### config.mk
export PLATFORM = ihp-sg13g2
export DESIGN_NAME = matrix_vec_mult_param
export DESIGN_NICKNAME = d
export VERILOG_FILES = /design/src/rtl/matrix_vec_mult_param.sv
export SDC_FILE = /design/constraint.sdc
export NUM_CORES = 2
export LEC_CHECK = 0
export CAP_MARGIN = 10
export CELL_PAD_IN_SITES_DETAIL_PLACEMENT = 0
export CELL_PAD_IN_SITES_GLOBAL_PLACEMENT = 2
export CORE_ASPECT_RATIO = 1.4
export CORE_MARGIN = 20
export CORE_UTILIZATION = 33
export CTS_BUF_LIST = sg13g2_buf_4 sg13g2_buf_8
export DETAILED_ROUTE_END_ITERATION = 7
export DONT_BUFFER_PORTS = 1
export GPL_ROUTABILITY_DRIVEN = 0
export PLACE_DENSITY_LB_ADDON = 0.1
export SLEW_MARGIN = 10
export SYNTH_ARGS = -nofsm -noshare
export SYNTH_HDL_FRONTEND = slang
export SYNTH_SLANG_ARGS = --single-unit
### constraint.sdc
create_clock -name clk -period 5.5 [get_ports clk]
set_clock_uncertainty 0.1 [all_clocks]
set_input_delay 0.275 -clock clk [delete_from_list [all_inputs] [get_ports clk]]
set_output_delay 0.275 -clock clk [all_outputs]
set_load 0.005 [all_outputs]
### src/rtl/matrix_vec_mult_param.sv
// matrix_vec_mult_param: computes c = A*b for an N x N matrix and an N-element vector.
// Operands are snapshotted on start. The sweep runs through a skewed row of N MAC lanes:
// lane i sees b[k] one cycle after lane i-1, so lane i adds a[i][k]*b[k] in sweep cycle k+i.
// Results are held between runs and can optionally be accumulated across runs.

module matrix_vec_mult_param #(
    parameter int unsigned N      = 8,
    parameter int unsigned DATA_W = 8,
    parameter int unsigned ACC_W  = 24
) (
    input  logic                            clk,
    input  logic                            rst,
    input  logic                            start,
    input  logic                            clr,
    input  logic                            signed_mode,
    input  logic                            accum,
    input  logic [N-1:0][N-1:0][DATA_W-1:0] a_data,
    input  logic [N-1:0][DATA_W-1:0]        b_data,
    output logic [N-1:0][ACC_W-1:0]         c_out,
    output logic [N-1:0]                    ovf,
    output logic                            busy,
    output logic                            done
);

    // Column index width, sweep counter width and product width.
    localparam int unsigned KW = $clog2(N);
    localparam int unsigned CW = $clog2(2 * N);
    localparam int unsigned PW = 2 * DATA_W;

    // Sweep counter value of the final accumulation cycle, and the end of the b feed.
    localparam logic [CW-1:0] LastCnt = CW'(2 * N - 2);
    localparam logic [CW-1:0] FeedEnd = CW'(N);

    typedef enum logic [1:0] {
        StIdle,
        StCalc,
        StDone
    } state_e;

    // Architectural state
    state_e                          state_q, state_d;
    logic [N-1:0][N-1:0][DATA_W-1:0] a_buf_q, a_buf_d;
    logic [N-1:0][DATA_W-1:0]        b_buf_q, b_buf_d;
    logic                            sgn_q, sgn_d;
    logic [CW-1:0]                   cnt_q, cnt_d;
    logic [N-1:0][ACC_W-1:0]         acc_q, acc_d;
    logic [N-1:0]                    ovf_q, ovf_d;
    logic                            busy_q, busy_d;
    logic                            done_q, done_d;

    // Skew pipeline: stage j carries the b element (and its column index) for lane j+1.
    logic [N-2:0]                    skew_v_q, skew_v_d;
    logic [N-2:0][DATA_W-1:0]        skew_b_q, skew_b_d;
    logic [N-2:0][KW-1:0]            skew_k_q, skew_k_d;

    // Per-lane operands seen this cycle
    logic [N-1:0]                    lane_v;
    logic [N-1:0][DATA_W-1:0]        lane_b;
    logic [N-1:0][KW-1:0]            lane_k;

    // Per-lane datapath
    logic [DATA_W-1:0]               a_el    [N];
    logic signed [PW-1:0]            prod_s  [N];
    logic [PW-1:0]                   prod_u  [N];
    logic [ACC_W-1:0]                addend  [N];
    logic [ACC_W:0]                  sum_w   [N];
    logic [N-1:0]                    add_ovf;

    // Lane operand routing: lane 0 reads the b buffer directly, later lanes read the skew chain.
    always_comb begin
        lane_v[0] = (cnt_q < FeedEnd);
        lane_b[0] = b_buf_q[cnt_q[KW-1:0]];
        lane_k[0] = cnt_q[KW-1:0];
        for (int i = 1; i < N; i++) begin
            lane_v[i] = skew_v_q[i-1];
            lane_b[i] = skew_b_q[i-1];
            lane_k[i] = skew_k_q[i-1];
        end
    end

    // MAC lanes: product in the latched mode, extended to ACC_W, add with overflow detect.
    always_comb begin
        add_ovf = '0;
        for (int i = 0; i < N; i++) begin
            a_el[i]   = a_buf_q[i][lane_k[i]];
            prod_s[i] = PW'($signed(a_el[i])) * PW'($signed(lane_b[i]));
            prod_u[i] = PW'(a_el[i]) * PW'(lane_b[i]);
            addend[i] = sgn_q ? ACC_W'(prod_s[i]) : ACC_W'(prod_u[i]);
            sum_w[i]  = {1'b0, acc_q[i]} + {1'b0, addend[i]};
            if (sgn_q) begin
                // Like-signed operands whose sum changes sign
                add_ovf[i] = (acc_q[i][ACC_W-1] == addend[i][ACC_W-1]) &&
                             (sum_w[i][ACC_W-1] != acc_q[i][ACC_W-1]);
            end else begin
                add_ovf[i] = sum_w[i][ACC_W];
            end
        end
    end

    // Next-state logic: clr beats start; start is only honoured outside CALC.
    always_comb begin
        state_d  = state_q;
        a_buf_d  = a_buf_q;
        b_buf_d  = b_buf_q;
        sgn_d    = sgn_q;
        cnt_d    = cnt_q;
        skew_v_d = skew_v_q;
        skew_b_d = skew_b_q;
        skew_k_d = skew_k_q;
        acc_d    = acc_q;
        ovf_d    = ovf_q;
        busy_d   = busy_q;
        done_d   = done_q;

        if (clr) begin
            state_d  = StIdle;
            cnt_d    = '0;
            skew_v_d = '0;
            acc_d    = '0;
            ovf_d    = '0;
            busy_d   = 1'b0;
            done_d   = 1'b0;
        end else if (start && (state_q != StCalc)) begin
            state_d  = StCalc;
            a_buf_d  = a_data;
            b_buf_d  = b_data;
            sgn_d    = signed_mode;
            cnt_d    = '0;
            skew_v_d = '0;
            busy_d   = 1'b1;
            done_d   = 1'b0;
            if (!accum) begin
                acc_d = '0;
                ovf_d = '0;
            end
        end else if (state_q == StCalc) begin
            cnt_d = cnt_q + 1'b1;
            // Each lane's operand moves one lane down per cycle
            for (int i = 0; i < N - 1; i++) begin
                skew_v_d[i] = lane_v[i];
                skew_b_d[i] = lane_b[i];
                skew_k_d[i] = lane_k[i];
            end
            // Lanes outside their window hold their value
            for (int i = 0; i < N; i++) begin
                if (lane_v[i]) begin
                    acc_d[i] = sum_w[i][ACC_W-1:0];
                    if (add_ovf[i]) begin
                        ovf_d[i] = 1'b1;
                    end
                end
            end
            if (cnt_q == LastCnt) begin
                state_d = StDone;
                busy_d  = 1'b0;
                done_d  = 1'b1;
            end
        end
    end

    // State registers with synchronous active-high reset
    always_ff @(posedge clk) begin
        if (rst) begin
            state_q  <= StIdle;
            a_buf_q  <= '0;
            b_buf_q  <= '0;
            sgn_q    <= 1'b0;
            cnt_q    <= '0;
            skew_v_q <= '0;
            skew_b_q <= '0;
            skew_k_q <= '0;
            acc_q    <= '0;
            ovf_q    <= '0;
            busy_q   <= 1'b0;
            done_q   <= 1'b0;
        end else begin
            state_q  <= state_d;
            a_buf_q  <= a_buf_d;
            b_buf_q  <= b_buf_d;
            sgn_q    <= sgn_d;
            cnt_q    <= cnt_d;
            skew_v_q <= skew_v_d;
            skew_b_q <= skew_b_d;
            skew_k_q <= skew_k_d;
            acc_q    <= acc_d;
            ovf_q    <= ovf_d;
            busy_q   <= busy_d;
            done_q   <= done_d;
        end
    end

    assign c_out = acc_q;
    assign ovf   = ovf_q;
    assign busy  = busy_q;
    assign done  = done_q;

endmodule

==> impl_metrics.yaml <==
timing:
  hold_ws_ns: 0.138
  drv_slew: 0
  finalHoldViolCount: 0
  rsz0062_at_grt: "true"
  tns_ns: 0
  finalSetupViolations: 0
  period_share: 0.944
  worstMarginPinSlew_ns: 0.937
  fin_crit_ns: 5.19
  drv_fanout: 0
  fmaxAchievable_mhz: 193
  maxSlewHeadroom: 0.626
critical_path:
  critPathKind: "flip-flop to flip-flop"
  critPathLaunch: "lane_k[15]"
  cpMostUsedCell: "buf_2"
  crit_path_top_delay_cell: "a221oi_1"
  path_max_fanout: 7
  timing.critical_path.required_ns: 5.74
  cp-start-kind: "flip-flop"
  arrival_ns: 5.44
  cp-end-kind: "flip-flop"
  r2r_start: "lane_k[15]"
  critPathTopFamily: "simple AND/OR/NAND/NOR gates"
  crit_buf_inv: 8
  worst_path_largest_cell_delay_ns: 0.28
clock_network:
  clk_pin_slew_ns: 0.04
  cts_root_buf: "buf_8"
  clk_path_buf_depth: 4
  insertion_delay_ns: 0.49
  numCtsBuffers: 154
  cts_tree: "done"
  cts_max_level: 5
  clock-sinks: 867
global_routing:
  antenna_found_initial: 21
  grt_pass1_vias: 97159
  overflow: 0
  grt.total_usage: 0.111
  grt_pass1_wl_mm: 770
  grt_max_degree: 74
drt:
  drc_errors: 0
  wl_metal3_mm: 229
  wl_metal4_mm: 27.9
  viasPerCell: 6.31
  wl_per_cell_um: 33.3
  metal2_length_mm: 287
  routed_wl_mm: 545
  first_iter_violations: 6389
  drtPass1Iterations: 5
  vias: 103198
  ant_nets: 0
yosys:
  synth-simple-area-share: 0.294
  synthMuxAreaShare: 0.0491
  ys_seq_elements: 867
  synth_area_mm2: 0.176
  netlist_instances: 14480
  synth_comb_area_leader: "simple AND/OR/NAND/NOR gates"
  ys_types: 46
  avgSynthCellArea_um2: 12.2
  synth-xor-area-share: 0.106
  ys_seq_area_frac: 0.241
  yosys_warnings: 1
  synth_compound_area_frac: 0.195
run:
  maxCapViolations: 0
power:
  internal_power_uw: 11700
  combPwrFrac: 0.101
  p_leak_uw: 21.6
  switchingPower_uw: 2920
  ir_drop_mv: 3.16
  p_per_area_mw_per_mm2: 74.3
  switching_share: 0.199
  seqPwrFrac: 0.602
  p_clk_frac: 0.296
final_layout:
  area_growth_pct: 11.8
  stdcell_count: 16349
  fin_area_mm2: 0.197
  mostFrequentLayoutCells: "nand2_1 (2,633), buf_1 (1,628), a21oi_1 (1,424)"
  num-nets-final: 16891
  drive_above_1_share: 0.0548
  final_common_cell: "nand2_1"
placement:
  portBuffers: 0
  hpwl_mm: 450
  placed_cell_area_mm2: 0.176
  dpl.cell_count: 14900
hold_path:
  hp-start: "clr"
  hold_path_class: "primary input to flip-flop"
floorplanning:
  pin_count: 784
  die_y_um: 905
  die_area_mm2: 0.596
  start_util: 0.331
  core-area_mm2: 0.532
  tap_cells: 0
  fp.dieW_um: 658
  placementRows: 228
outcome:
  run_status: "complete, no violations"
[layout make-up]
| class | count | area (um2) |
|---|---|---|
| tie | 867 | 6290 |
| inverter | 332 | 1830 |
| multi-input combinational | 11347 | 114000 |
| timing repair buffer | 2740 | 28100 |
| fill | 35365 | 335000 |
| antenna | 9 | 49.0 |
| clock inverter | 14 | 96.2 |
| clock buffer | 173 | 4080 |
| sequential | 867 | 42500 |
[power groups by stage]
| stage | clock, uW | combinational (uW) | sequential [uW] |
|---|---|---|---|
| after floorplan | 0 | 791 | 8880 |
| after global placement | 0 | 1110 | 8920 |
| after detailed placement | 0 | 1120 | 8920 |
| after CTS | 4400 | 1400 | 8830 |
| after global routing | 4690 | 1640 | 8840 |
| final | 4350 | 1490 | 8830 |
[worst min-delay path: stages]
cell and delay, ns:
nor2_1 0.23, nand2_1 0.11, a21oi_1 0.06
[cells in the mapped netlist (all sizes together)]
| library cell | count | share of area |
|---|---|---|
| nor2b | 143 | 0.0075 |
| nand3 | 533 | 0.027 |
| nor3 | 334 | 0.018 |
| nand4 | 176 | 0.011 |
| o21ai | 1131 | 0.058 |
| nand2 | 2678 | 0.11 |
| nand3b | 91 | 0.0066 |
| buf | 1933 | 0.10 |
| a21o | 292 | 0.021 |
| dfrbpq | 867 | 0.24 |
| inv | 332 | 0.010 |
| mux4 | 77 | 0.017 |
| nor2 | 1138 | 0.047 |
| or2 | 170 | 0.0088 |
| xor2 | 374 | 0.031 |
| and2 | 309 | 0.016 |
| tiehi | 1 | 0.000041 |
| nand2b | 276 | 0.014 |
| or3 | 74 | 0.0053 |
| a22oi | 328 | 0.020 |
| mux2 | 315 | 0.032 |
| and3 | 80 | 0.0058 |
| or4 | 33 | 0.0027 |
| a21oi | 1500 | 0.078 |
| nor4 | 115 | 0.0083 |
| and4 | 51 | 0.0042 |
| a221oi | 210 | 0.017 |
| xnor2 | 919 | 0.076 |
[registers in the layout, summed over array words and instances (netlist names)]
signal,flops
sgn_q,1
state_q,1
lane_k,21
skew_v_q,7
done,1
lane_b,56
a_buf_q,512
b_buf_q,64
c_out,192
ovf,8
cnt_q,4
[stage by stage]
step | total power [uW] | util | setup slack, ns
floorplan | 9670 | - | 0.734
global placement | 10000 | 0.330 | -0.0884
detailed placement | 10000 | 0.330 | -0.201
CTS | 14600 | 0.357 | 0.000231
global route | 15200 | 0.370 | -0.0942
finish | 14700 | 0.370 | 0.306
[repair_timing]
| action | CTS | global route |
|---|---|---|
| setup buffers | 39 | 491 |
| hold buffers | 590 | 121 |
| resized for setup | 14 | 262 |
| gates cloned | 0 | 0 |
| setup endpoints to repair | 45 | 81 |
| pin swaps | 28 | 313 |
| hold endpoints to repair | 584 | 121 |
[layer usage]
layer / GRT usage / share of wire / vias up
Metal5: 0 / 0.00036 / -
Metal4: 0.00676 / 0.051 / 34
Metal3: 0.170 / 0.42 / 3313
Metal2: 0.280 / 0.53 / 47865
Metal1: - / - / 51986
[path summary, 6_finish.rpt]
| kind | endpoint | slack, ns | depth (start not counted) |
|---|---|---|---|
| setup / recovery | c_out[143] | 0.31 | 36 |
| hold / removal | lane_b[45] | 0.14 | 3 |
| setup reg to reg | c_out[143] | 0.31 | 36 |
| hold reg to reg | a_buf_q[220] | 0.20 | 2 |
[kinds of logic (layout without fill, tap and decap cells)]
logic type	count (synthesis)	count (layout)
DFF	867	867
AOI/OAI and AO/OA	3461	3461
buffers and inverters	2265	3259
xor gates and xnor gates	1293	1293
other	1	876
and+or+nand+nor	6201	6201
muxes	392	392
Power figures use the tool's default switching activity.
